<file path="config.mk">
export PLATFORM = ihp-sg13g2
export DESIGN_NAME = fifo_rd_stream
export DESIGN_NICKNAME = d
export VERILOG_FILES = /design/src/rtl/fifo_rd_stream.sv
export SDC_FILE = /design/constraint.sdc
export NUM_CORES = 1
export LEC_CHECK = 0
export BUFFER_PORTS_ARGS = -buffer_cell sg13g2_buf_4
export CAP_MARGIN = 20
export CORE_MARGIN = 20
export CORE_UTILIZATION = 30
export DETAILED_ROUTE_END_ITERATION = 16
export SLEW_MARGIN = 40
export SYNTH_ARGS = -nofsm -noshare
export SYNTH_HDL_FRONTEND = slang
export SYNTH_SLANG_ARGS = --single-unit
</file>
<file path="constraint.sdc">
create_clock -name rd_clk -period 1.4 [get_ports rd_clk]
set_clock_uncertainty 0.15 [all_clocks]
set_input_delay 0.21 -clock rd_clk [delete_from_list [all_inputs] [get_ports rd_clk]]
set_output_delay 0.21 -clock rd_clk [all_outputs]
set_load 0.005 [all_outputs]
</file>
<file path="src/rtl/fifo_rd_stream.sv">
// Read-side output stage of the gray FIFO: credit-based read requests,
// latency-matched capture of memory data into a skid buffer, valid/ready out.
module fifo_rd_stream #(
    parameter int DATA_WIDTH = 8,
    parameter int DEPTH      = 4,
    parameter int MEM_RD_LAT = 1
) (
    input  logic                    rd_clk,
    input  logic                    rst,
    input  logic                    empty,
    input  logic                    rd_en,
    input  logic [DATA_WIDTH-1:0]   rd_data,
    output logic                    rd_req_,
    output logic                    m_valid,
    input  logic                    m_ready,
    output logic [DATA_WIDTH-1:0]   m_data,
    output logic [$clog2(DEPTH):0]  level,
    output logic                    ovf
);

    localparam int AW = $clog2(DEPTH);
    localparam int CW = AW + 1;
    localparam logic [CW:0] CRED_MAX = (CW+1)'(DEPTH - 2);

    logic [DATA_WIDTH-1:0] store [DEPTH];
    logic [AW-1:0]         head;
    logic [AW-1:0]         tail;
    logic [CW-1:0]         buf_count;
    logic [CW-1:0]         inflight;
    logic [CW-1:0]         buf_count_nxt;
    logic [CW-1:0]         inflight_nxt;
    logic [MEM_RD_LAT-1:0] strobe_sr;
    logic [MEM_RD_LAT:0]   strobe_ext;
    logic [CW:0]           credit;
    logic                  cap;
    logic                  pop;
    logic                  full;
    logic                  push;
    logic                  drop;

    // The controller already suppresses rd_en when empty.
    logic unused_empty;
    assign unused_empty = empty;

    assign strobe_ext    = {strobe_sr, rd_en};
    assign cap           = strobe_sr[MEM_RD_LAT-1];
    assign pop           = m_valid && m_ready;
    assign full          = (buf_count == CW'(DEPTH));
    assign push          = cap && (!full || pop);
    assign drop          = cap && full && !pop;
    assign buf_count_nxt = buf_count + CW'(push) - CW'(pop);
    assign inflight_nxt  = inflight + CW'(rd_en) - CW'(cap);
    assign credit        = {1'b0, buf_count_nxt} + {1'b0, inflight_nxt};

    always_ff @(posedge rd_clk or posedge rst) begin
        if (rst) begin
            strobe_sr <= '0;
            head      <= '0;
            tail      <= '0;
            buf_count <= '0;
            inflight  <= '0;
            rd_req_   <= 1'b1;
            ovf       <= 1'b0;
            for (int i = 0; i < DEPTH; i++) begin
                store[i] <= '0;
            end
        end else begin
            strobe_sr <= strobe_ext[MEM_RD_LAT-1:0];
            inflight  <= inflight_nxt;
            buf_count <= buf_count_nxt;
            if (push) begin
                store[tail] <= rd_data;
                tail        <= tail + 1'b1;
            end
            if (pop) begin
                head <= head + 1'b1;
            end
            if (drop) begin
                ovf <= 1'b1;
            end
            // Two entries of headroom absorb the request/strobe pipeline.
            rd_req_ <= !(credit <= CRED_MAX);
        end
    end

    assign m_valid = (buf_count != '0);
    assign m_data  = store[head];
    assign level   = buf_count;

endmodule

</file>
<file path="ihp-sg13g2_excerpts/config.mk">
# Excerpt of ihp-sg13g2/config.mk
# A value set with ?= is a default, which the design's own settings replace.
export DONT_USE_CELLS += \
sg13g2_lgcp_1 \
sg13g2_sighold \
sg13g2_slgcp_1 \
sg13g2_dfrbp_2
export IO_PLACER_V ?= Metal2
export IO_PLACER_H ?= Metal3
export CORE_MARGIN ?= 17.5
export PLACE_DENSITY ?= 0.65
export MIN_ROUTING_LAYER    ?= Metal2
export MAX_ROUTING_LAYER    ?= Metal5
</file>
<file path="ihp-sg13g2_excerpts/tech.lef">
# Excerpt of ihp-sg13g2/lef/sg13g2_tech.lef
LAYER Metal2
  TYPE ROUTING ;
  DIRECTION VERTICAL ;
  PITCH 0.48 ;
  WIDTH 0.20 ;
END Metal2
LAYER Metal3
  TYPE ROUTING ;
  DIRECTION HORIZONTAL ;
  PITCH 0.42 ;
  WIDTH 0.20 ;
END Metal3
LAYER Metal4
  TYPE ROUTING ;
  DIRECTION VERTICAL ;
  PITCH 0.48 ;
  WIDTH 0.20 ;
END Metal4
LAYER Metal5
  TYPE ROUTING ;
  DIRECTION HORIZONTAL ;
  PITCH 0.42 ;
  WIDTH 0.20 ;
END Metal5
# Excerpt of ihp-sg13g2/lef/sg13g2_stdcell.lef
SITE CoreSite
  CLASS CORE ;
  SIZE 0.48 BY 3.78 ;
END CoreSite
</file>
<file path="ihp-sg13g2_excerpts/setRC.tcl">
# Excerpt of ihp-sg13g2/setRC.tcl
# Resistance in kohm and capacitance in pF, per um of wire. Final timing uses extracted values instead.
set_layer_rc -layer Metal2 -resistance 2.53519E-03 -capacitance 1.69121E-04
set_layer_rc -layer Metal3 -resistance 1.54329E-03 -capacitance 1.82832E-04
set_layer_rc -layer Metal4 -resistance 6.31424E-04 -capacitance 1.66454E-04
set_layer_rc -layer Metal5 -resistance 6.84051E-04 -capacitance 8.57431E-05
set_wire_rc -signal -resistance 2.07259E-03 -capacitance 1.73072E-04
set_wire_rc -clock -resistance 2.48603E-03 -capacitance 1.44812E-04
</file>
<file path="ihp-sg13g2_excerpts/cells.lib">
/* An excerpt, not the whole library; the values are those that the flow read. Cells: for some kinds
   of gate, the type with the most total area after synthesis of run 1. It also covers part of the
   worst setup path after layout of run 1. Delay tables are given for some arcs of that path, cut to
   the rows and columns near its slews and loads. Where several tables fit an arc's edges, the
   slowest sets its delay; tables that set no delay on this path are left out. Other cells,
   attributes and tables are omitted. */
/* ihp-sg13g2/lib/sg13g2_stdcell_typ_1p20V_25C.lib */
library (sg13g2_stdcell_typ_1p20V_25C) {
  delay_model : table_lookup;
  capacitive_load_unit (1,pf);
  leakage_power_unit : "1pW";
  time_unit : "1ns";
  voltage_unit : "1V";
  nom_temperature : 25;
  nom_voltage : 1.2;
  operating_conditions (sg13g2_stdcell_typ_1p20V_25C) {
    process : 1;
    temperature : 25;
    voltage : 1.2;
  }
  lu_table_template (TIMING_DELAY_7x7ds1) {
    variable_1 : input_net_transition;
    variable_2 : total_output_net_capacitance;
  }
  cell (sg13g2_a221oi_1) {
    area : 14.5152;
    cell_leakage_power : 157.856;
    pin (Y) {
      direction : "output";
      function : "!((A1*A2)+(B1*B2)+C1)";
    }
    pin (A1) {
      direction : "input";
      capacitance : 0.00296655;
    }
    pin (A2) {
      direction : "input";
      capacitance : 0.00300247;
    }
    pin (B1) {
      direction : "input";
      capacitance : 0.00292453;
    }
    pin (B2) {
      direction : "input";
      capacitance : 0.00302059;
    }
    pin (C1) {
      direction : "input";
      capacitance : 0.0028559;
    }
  }
  cell (sg13g2_buf_2) {
    area : 9.072;
    pin (X) {
      direction : "output";
      function : "A";
      timing () {
        related_pin : "A";
        timing_sense : positive_unate;
        timing_type : combinational;
        cell_rise (TIMING_DELAY_7x7ds1) {
          index_1 ("0.0186, 0.0966");
          index_2 ("0.0468, 0.078");
          values ( \
            "0.126202, 0.169967", \
            "0.164723, 0.20844" \
          );
        }
      }
    }
    pin (A) {
      direction : "input";
      capacitance : 0.00261926;
    }
  }
  cell (sg13g2_buf_4) {
    area : 14.5152;
    pin (X) {
      direction : "output";
      function : "A";
      timing () {
        related_pin : "A";
        timing_sense : positive_unate;
        timing_type : combinational;
        cell_fall (TIMING_DELAY_7x7ds1) {
          index_1 ("0.0186, 0.0966, 0.174");
          index_2 ("0.001, 0.0936, 0.156");
          values ( \
            "0.0624446, 0.126646, 0.162059", \
            "0.0998451, 0.165055, 0.200625", \
            "0.124525, 0.191821, 0.227359" \
          );
        }
      }
    }
    pin (A) {
      direction : "input";
      capacitance : 0.00370215;
    }
  }
  cell (sg13g2_dfrbpq_1) {
    area : 48.9888;
    cell_leakage_power : 510.516;
    pin (Q) {
      direction : "output";
      function : "IQ";
      timing () {
        related_pin : "CLK";
        timing_sense : non_unate;
        timing_type : rising_edge;
        cell_rise (TIMING_DELAY_7x7ds1) {
          index_1 ("0.0186, 0.0966");
          index_2 ("0.001, 0.0234");
          values ( \
            "0.156312, 0.221556", \
            "0.193883, 0.259702" \
          );
        }
      }
    }
    pin (CLK) {
      direction : "input";
      capacitance : 0.00276968;
    }
    pin (D) {
      direction : "input";
      capacitance : 0.00141962;
    }
    pin (RESET_B) {
      direction : "input";
      capacitance : 0.00508666;
    }
    ff (IQ,IQN) {
      clear : "RESET_B'";
      clocked_on : "CLK";
      next_state : "D";
    }
  }
  cell (sg13g2_mux2_1) {
    area : 18.144;
    cell_leakage_power : 246.339;
    pin (X) {
      direction : "output";
      function : "(!S*A0)+(S*A1)";
    }
    pin (A0) {
      direction : "input";
      capacitance : 0.00278055;
    }
    pin (A1) {
      direction : "input";
      capacitance : 0.00288461;
    }
    pin (S) {
      direction : "input";
      capacitance : 0.00505031;
    }
  }
  cell (sg13g2_mux4_1) {
    area : 38.1024;
    pin (X) {
      direction : "output";
      function : "(A0*(!S0*!S1))+(A1*(S0*!S1))+(A2*(!S0*S1))+(A3*(S0*S1))";
      timing () {
        related_pin : "S0";
        timing_sense : negative_unate;
        timing_type : combinational;
        when : "(A2 * !A3 * S1)";
        cell_fall (TIMING_DELAY_7x7ds1) {
          index_1 ("0.0966, 0.174, 0.3294");
          index_2 ("0.001, 0.0234, 0.039");
          values ( \
            "0.234428, 0.315231, 0.355565", \
            "0.259685, 0.3404, 0.380296", \
            "0.296848, 0.377372, 0.417106" \
          );
        }
      }
    }
    pin (A0) {
      direction : "input";
      capacitance : 0.0027824;
    }
    pin (A1) {
      direction : "input";
      capacitance : 0.00275974;
    }
    pin (A2) {
      direction : "input";
      capacitance : 0.00278105;
    }
    pin (A3) {
      direction : "input";
      capacitance : 0.00284281;
    }
    pin (S0) {
      direction : "input";
      capacitance : 0.00824878;
    }
    pin (S1) {
      direction : "input";
      capacitance : 0.00501805;
    }
  }
  cell (sg13g2_xnor2_1) {
    area : 14.5152;
    cell_leakage_power : 194.767;
    pin (Y) {
      direction : "output";
      function : "!(A^B)";
    }
    pin (A) {
      direction : "input";
      capacitance : 0.00562179;
    }
    pin (B) {
      direction : "input";
      capacitance : 0.00508831;
    }
  }
}
</file>
; ---- Yosys cells after proc, flatten, opt, wreduce, memory -nomap -nowiden
; Cells that the tools add are included.
[classes]
n_addsub = 7
n_mul = 0
div = 0
magnitude_cmp = 4
eq_ne = 1
shift = 0
mux = 6
n_bitwise = 2
n_reduce_logical = 10
[ops]
columns = operator, n
row1 = 32-bit bitwise mux, 1
row2 = 8-bit two-way mux, 3
row3 = 8-bit binary-select mux with 2-bit select, 1
row4 = 8-bit demux with 2-bit select, 1
row5 = 3-bit by 1-bit adder with 3-bit output, 2
row6 = 3-bit >= comparator (second input constant), 2
row7 = 2-bit inverter with 3-bit output, 2
row8 = 3-bit by 1-bit subtractor with 3-bit output, 2
row9 = 1-bit logical AND, 5
row10 = 2-bit by 1-bit adder with 2-bit output (second input constant), 2
row11 = 3-bit by 3-bit adder with 4-bit output, 1
row12 = 4-bit by 2-bit less-or-equal comparator with 1-bit output (second input constant), 1
row13 = 3-bit equality test (second input constant), 1
row14 = 1-bit zero test, 3
row15 = 3-bit by 1-bit less-than comparator with 1-bit output (second input constant), 1
row16 = 3-bit nonzero test, 1
row17 = 1-bit logical OR, 1
[word_totals]
regBits = 45
latchBits = 0
ram_bits = 0
mem_bits_ro = 0
in_bits = 13
output_inout_bits = 14
mem_count = 0

; ---- Longest topological paths before layout
; Gate-level depths: netlist of run 1.
[depth]
depth_word = 9
depth_mapped = 6
ltp_nobuf = 5

; ---- Worst setup path before layout of run 1
; No wires, ideal clock.
[synth_timing]
kind = register to register
startpoint = reg buf_count[0] (netlist: level[0])
endpoint = reg store[24] (netlist bit)
setup_ps = 122
t_arrival_ps = 933
required_time_ps = 1128
setup_slack_ps = 196
path_stages_with_launch = 6
n_path_buf = 0
synth_period_minus_slack_ps = 1204
path_cell_list = dfrbpq_1 > nor2_2 > nand3b_1 > nand2_2 > nor3_2 > mux2_1
[synth_between]
elab_chain_len = 4
word_cells_on_any_way = 6
cone_classes = eq/ne (1) / reduce/logical (5)
[synth_lines]
columns = item, line
row1 = from (decl), 28  ; logic [CW-1:0] buf_count;
row2 = from (signal assigned), 70  ; buf_count <= buf_count_nxt;
row3 = 3-bit equality test / 3-bit nonzero test (equally long branches), "48, 86"
row4 = 1-bit zero test / 1-bit logical AND (equally long branches), "49, 47"
row5 = 1-bit logical OR *, 49  ; assign push = cap && (!full || pop);
row6 = 1-bit logical AND *, 49
row7 = "to (signal, indexed assignment)", 72  ; store[tail] <= rd_data;
row8 = to (decl), 25  ; logic [DATA_WIDTH-1:0] store [DEPTH];
; Mark *: on every way between the ends. The rest lies on a longest branch, timed or not.
; A chain may end at the register's enable or synchronous reset.

; ---- Worst setup path in the final report of run 1
[layout_timing]
startpoint = reg head[1]
endpoint = out m_data[3]
[layout_between]
elab_chain_len = 4
[layout_lines]
columns = item, line
row1 = from (decl), 26  ; logic [AW-1:0] head;
row2 = from (signal assigned), 76  ; head <= head + 1'b1;
row3 = 2-bit inverter with 3-bit output (implied by the code), 87  ; assign m_data = store[head];
row4 = 8-bit binary-select mux with 2-bit select, 87
row5 = 8-bit two-way mux (implied by the code) (2 in series), 87
row6 = to (decl), 16  ; output logic [DATA_WIDTH-1:0] m_data,
; Every way passes these cells. The select of a mux whose other input is x is not followed.

; ---- Cells and area after synthesis of run 1, for the excerpt's cell types
[synth_cells_by_type]
columns = lib_cell, n, area_um2
row1 = dfrbpq_1, 45, 2204.5
row2 = mux2_1, 33, 598.8
row3 = mux4_1, 8, 304.8
row4 = xnor2_1, 9, 130.6
row5 = a221oi_1, 3, 43.5
row6 = buf_2, 3, 27.2
row7 = buf_4, 1, 14.5
row8 = types not in the excerpt (23), 47, 453.6
row9 = all cells, 149, 3777.5

; ---- Cell delays on the worst setup path of the routed design of run 1
; Extracted parasitics: loads include the wires, and delays are computed at the effective capacitance, not at the whole load.
[layout_path_start]
kind = register to output
launch_clk_at_ns = 0.2277
[layout_path_arcs]
columns = lib_cell, pins, edge_in_out, input_wire_delay_ns, input_transition_ns, fanout, load_cap_pF, arc_delay_ns
row1 = dfrbpq_1, CLK -> Q, rise -> rise, 0.0000, 0.0435, 2, 0.0077, 0.1880
row2 = buf_2, A -> X, rise -> rise, 0.0001, 0.0415, 5, 0.0614, 0.1568
row3 = mux4_1, S0 -> X, rise -> fall, 0.0015, 0.1310, 1, 0.0100, 0.2782
row4 = buf_4, A -> X, fall -> fall, 0.0002, 0.0592, 1, 0.0080, 0.0868
[layout_path_end]
t_arrival_ns = 0.9392
required_time_ns = 1.0400
setup_slack_ns = 0.1008

==> impl_results.md, run 1 <==
- Design Area, Final: 4450 um2
- Setup crit start kind: register
- Postcts setup bufs: 0
- Worst Tran Pin Value: 218 ps
- Die X: 152 um
- Largest family of logic cells by synthesized area: multiplexers
- Total track usage: 3.68%
- Fraction of layout cells with a size suffix above 1: 24.6%
- Worst Setup EP: m_data[3]
- Mux cell area share after synthesis: 24.4%
- DR vias/cell: 6.19
- Final Util: 37.6%
- Placed cell area: 4240 um2
- Setup TNS Final: 0 ps
- Core region area: 11800 um2
- Number of cells on the critical path: 3
- Fillers: 721
- Worst rel slew slack: 91.3%
- R2R depth: 5
- Max stage delay cell, worst path: mux4_1
- Leak pwr: 490 nW
- CTS H-tree lvls: 3
- Compound-Gate Fraction of Synth Area: 3.07%
- Fin crit period: 1300 ps
- Mapped Nets: 162
- Clock Latency Late Sink: 230 ps
- CP top delay family: multiplexers
- Crit Path Class: reg -> out
- Sequential share of the synthesized area: 58.4%
- Buf+Inv Stages, Crit Path: 2
- Area growth syn-to-layout: 17.9%
- Critical Path AT: 940 ps
- Mapped Area: 3780 um2
- Largest net degree at the start of global routing: 9
- Slew Limit Fails: 0
- Hold slack: 28.9 ps
- Required time of the critical path: 1040 ps
- Placed cell count: 187
- Num rows: 28
- Die area: 23200 um2
- Post-Syn Instances: 149
- Crit path largest cell delay: 280 ps
- Total number of vias: 1256
- Tap Count: 0
- Final Setup Violations: 0
- Fin worst setup slack: 101 ps
- FF+latch count, synth: 45
- Critical R2R Capture: store[18]$_DFFE_PP0P_
- Root Buffer: buf_4
- Reg2reg setup slack: 130 ps
- Gr ovfl total: 0
- CTS tree: built
- Layout net count: 215
- Worst-path cell chain: buf_2 > mux4_1 > buf_4
- Vias in the first global route: 1428
- Max-fanout violation count: 0
- Cell taking the most area after synthesis: dfrbpq_1
- Clk sinks: 45
- Clk slew on worst S/H paths: 50 ps
- Power per cell area: 1120 nW/um2
- Synthesis warning total: 1
- Crit path from: head[1]$_DFFE_PP0P_
- Routed WL per cell: 28.4 um
- Yosys cell types: 30
- Number of port buffers: 25
- DRT iter0 DRCs: 91
- Starting Density: 31.9%
- Unrepaired setup endpoints after global routing: false
- Initial antenna violation count: 0
- Final Hold Vio Count: 0
- Simple logic cell fraction of the synthesized area: 7.88%
- Post-route DRC: 0
- Top-area cell type share of the netlist area: 58.4%
- Clock buffer count from CTS: 9
- Worst-path fanout max: 5
- HPWL after DPL: 4300 um
- Dpl ws: 139 ps
- CTS Buffer Depth: 2
- VDD IR max: 5740 uV
- Dominant cells by area after synthesis: dfrbpq_1, mux2_1, mux4_1, xnor2_1, a221oi_1
- Max Fclk: 770 MHz
- Class of the worst hold path: in -> reg
- Drt pass-1 iters: 4
- Final Instance Count excl. Fillers: 203
- Status: completed
- Top Ports: 27
- Max_cap viols: 0
- Crit. End Element: output pin
- RR Startpoint: cap$_DFF_PP0_
- Total wire length: 5760 um
- Period utilization: 92.8%
- First-pass GRT wire length: 9220 um
- Syn_area_per_cell: 25.4 um2
- ANT nets after route: 0
- Pwr Total: 4.99 mW
- XOR/XNOR Fraction of Synth Area: 3.46%
- Die Ht: 152 um
- Diodes inserted: 0
- GPL Wtd Cong: 0.492
==> worst min path at each step <==
| stage | slack [ps] | to | cells after the start | start |
|---|---|---|---|---|
| floorplan | 90 | cap$_DFF_PP0_ | 0 | rd_en |
| global placement | 130 | ovf$_DFFE_PP0P_ | 1 | ovf$_DFFE_PP0P_ |
| detailed placement | 130 | ovf$_DFFE_PP0P_ | 1 | ovf$_DFFE_PP0P_ |
| CTS | 20 | store[20]$_DFFE_PP0P_ | 2 | rd_data[4] |
| global route | 1 | store[16]$_DFFE_PP0P_ | 2 | rd_data[0] |
| finish | 30 | store[1]$_DFFE_PP0P_ | 2 | rd_data[1] |
==> layer usage <==
layer   part of all wire (%)  GRT usage, %  up-vias  wire [um]
Metal2                    55          9.18      561       3160
Metal5                     0             0        -          0
Metal3                    45          5.92        7       2580
Metal4                  0.21             0        0         12
Metal1                     -             -      688          -
==> registers in the layout, indices dropped and copies added, names as in the netlist <==
signal	count
level	3
ovf	1
store	32
tail	2
cap	1
head	2
rd_req_	1
inflight	3
==> layout by cell type (no fill, tap or decap), types with 2 or more instances in the layout <==
cell type	count
nor3_1	2
nand2_1	2
nand3_1	3
inv_1	9
a21oi_1	2
buf_2	7
nand4_1	2
dfrbpq_1	44
mux2_1	33
mux4_1	8
nor2_1	3
a21o_1	2
o21ai_1	2
and2_1	3
nand2b_1	4
xnor2_1	9
dlygate4sd3_1	4
or2_1	2
nor2b_1	4
a221oi_1	3
buf_4	37
buf_1	9
==> layout make-up <==
| type | instances | area, um2 | share of cell area [%] |
|---|---|---|---|
| multi-input cells | 92 | 1470 | 33.0 |
| flip-flops and latches | 45 | 2210 | 49.5 |
| repair buffers | 48 | 601 | 13.5 |
| clock inverters | 3 | 16.3 | 0.367 |
| clock buffers | 9 | 131 | 2.93 |
| inverters | 6 | 32.7 | 0.733 |
==> cell families (layout without fill, tap and decap cells) <==
logic type             after synthesis  count (layout)
buffers and inverters               12              66
AO/OA/AOI/OAI                       10              10
flip-flops                          45              45
multiplexers                        42              42
AND/OR/NAND/NOR                     31              31
XOR/XNOR                             9               9
==> cells in the mapped netlist <==
| library cell | count |
|---|---|
| dfrbpq_1 | 45 |
| mux2_1 | 33 |
| xnor2_1 | 9 |
| mux4_1 | 8 |
| inv_1 | 6 |
| nand2b_1 | 4 |
| nor2b_1 | 4 |
| a221oi_1 | 3 |
| and2_1 | 3 |
| buf_2 | 3 |
| nand3_1 | 3 |
| nor2_1 | 3 |
| a21o_1 | 2 |
| a21oi_1 | 2 |
| nand2_1 | 2 |
| nand4_1 | 2 |
| nor3_1 | 2 |
| o21ai_1 | 2 |
| or2_1 | 2 |
| a22oi_1 | 1 |
| and3_1 | 1 |
| buf_1 | 1 |
| buf_4 | 1 |
| buf_8 | 1 |
| mux2_2 | 1 |
| nand2_2 | 1 |
| nand3b_1 | 1 |
| nor2_2 | 1 |
| nor2b_2 | 1 |
| nor3_2 | 1 |
==> timing repair <==
item	4_1_cts	5_1_grt
hold buffers	1	3
hold endpoints to repair	1	7
endpoints found under the setup margin	0	3
resized for setup	0	2
==> where the power goes <==
part           internal [mW]  switching [mW]  total [mW]
logic                   1.09           0.546        1.63
registers               2.60           0.237        2.84
clock network          0.242           0.275       0.518
total                   3.93            1.06        4.99
(Power assumes the default switching activity.)
==> run 2: changes to the inputs <==
- BUFFER_PORTS_ARGS: -buffer_cell sg13g2_buf_4 -> default
- DONT_BUFFER_PORTS: default -> 1
==> run 2 against run 1 <==
Count of clock-buffer cells in the layout is the same; first-iteration DRC count fell by 5.5%; largest power group unchanged; sequential power about the same; flip-flop and latch count unchanged; global-route usage is essentially flat; cell area fell by 5.7%; via count decreased by 4.7%; combinational power shrank 21%; die area unchanged.
==> impl_results.md, run 2 (synthesis gave the netlist of run 1 again) <==
- Status: completed
- HPWL after DPL: 4330 um
- Total number of vias: 1197
- Crit. End Element: output pin
- Most common cell after layout, fill and taps aside: dfrbpq_1
- Die X: 152 um
- Diodes inserted: 0
- Fraction of layout cells with a size suffix above 1: 12.4%
- Crit path from: head[1]$_DFFE_PP0P_
- Clock Latency Late Sink: 230 ps
- R2R depth: 5
- Total track usage: 3.71%
- CP top delay family: flip-flops
- Fillers: 722
- Max stage delay cell, worst path: dfrbpq_1
- Class of the worst hold path: in -> reg
- Setup crit start kind: register
- ANT nets after route: 0
- Fin crit period: 1320 ps
- Metal3 wire length: 2520 um
- Setup TNS Final: 0 ps
- Unrepaired setup endpoints after global routing: false
- Final Hold Vio Count: 0
- Leak pwr: 505 nW
- DRT iter0 DRCs: 86
- Routed wl Metal4: 23 um
- Slew Limit Fails: 0
- Gr ovfl total: 0
- Power per cell area: 1110 nW/um2
- Clock buffer count from CTS: 9
- Register with the most flip-flops: store
- Routed WL per cell: 31.2 um
- Worst Setup EP: m_data[5]
- Crit path largest cell delay: 290 ps
- Reg2reg setup slack: 110 ps
- Top Ports: 27
- Final Setup Violations: 0
- Die Ht: 152 um
- Largest net degree at the start of global routing: 9
- CTS tree: built
- Critical Path AT: 960 ps
- Number of port buffers: 0
- First-pass GRT wire length: 9370 um
- Clk sinks: 45
- Wire length on Metal2: 3230 um
- Worst-path fanout max: 5
- Area growth syn-to-layout: 11.2%
- Period utilization: 94.1%
- DR vias/cell: 6.47
- Reg area: 2200 um2
- Number of cells on the critical path: 2
- GPL Wtd Cong: 0.503
- Core region area: 11800 um2
- Final Util: 35.5%
- Initial antenna violation count: 0
- Hold slack: 16.6 ps
- Total wire length: 5770 um
- Die area: 23200 um2
- Num rows: 28
- Layout net count: 197
- Max Fclk: 759 MHz
- Critical R2R Capture: store[19]$_DFFE_PP0P_
- Starting Density: 31.9%
- Post-route DRC: 0
- Max reg flops: 32
- Pwr Total: 4.66 mW
- VDD IR max: 6970 uV
- RR Startpoint: level[0]$_DFF_PP0_
- Required time of the critical path: 1040 ps
- Postcts setup bufs: 0
- CTS Buffer Depth: 2
- Worst rel slew slack: 87.6%
- Worst Tran Pin Value: 312 ps
- Most frequent cells in the layout: dfrbpq_1, mux2_1, dlygate4sd3_1, buf_1
- Max-fanout violation count: 0
- Drt pass-1 iters: 4
- Worst-path cell chain: buf_2 > mux4_1
- CTS H-tree lvls: 3
- Vias in the first global route: 1333
- Max_cap viols: 0
- Root Buffer: buf_4
- Buf+Inv Stages, Crit Path: 1
- Tap Count: 0
- Clk slew on worst S/H paths: 40 ps
- Crit Path Class: reg -> out
- Multi-input gate area: 1470 um2
==> run 2: layout make-up <==
class	count	area share, %
flip-flops and latches	45	52.5
multi-input cells	92	34.9
repair buffers	30	8.29
clock buffers	9	3.11
inverters	6	0.778
clock inverters	3	0.389
==> run 2: what timing repair did <==
item                                   4_1_cts  5_1_grt
cloned                                       0        0
endpoints found under the hold margin       35        1
setup endpoints to repair                    2        2
gates resized for setup                      1        1
hold buffers                                10        1
==> run 2: stage by stage <==
stage                     setup WS (ps)  cells  area (um2)
after global placement              122    162        3870
final                              82.4    185        4200
after CTS                          29.8    184        4180
after floorplan                    46.6    149        3780
after detailed placement            105    162        3870
after global routing              0.360    185        4200
==> run 2: layer usage <==
layer	vias up	global-route usage (%)	share of wire (%)
Metal5	-	0	0
Metal3	7	5.61	44
Metal1	650	-	-
Metal4	0	0	0.40
Metal2	540	9.71	56
==> run 2: worst min path at each step <==
stage                 start                     to  cells after the start
floorplan             rd_en          cap$_DFF_PP0_                      0
global route          rd_en  inflight[0]$_DFF_PP0_                      2
CTS                 m_ready        ovf$_DFFE_PP0P_                      3
detailed placement    rd_en          cap$_DFF_PP0_                      0
global placement      rd_en          cap$_DFF_PP0_                      0
finish                rd_en  inflight[0]$_DFF_PP0_                      2
==> run 2: where the power goes <==
group          switching (mW)  internal [mW]  total, mW
sequential              0.260           2.60       2.86
combinational           0.476          0.809       1.28
clock                   0.266          0.242      0.509
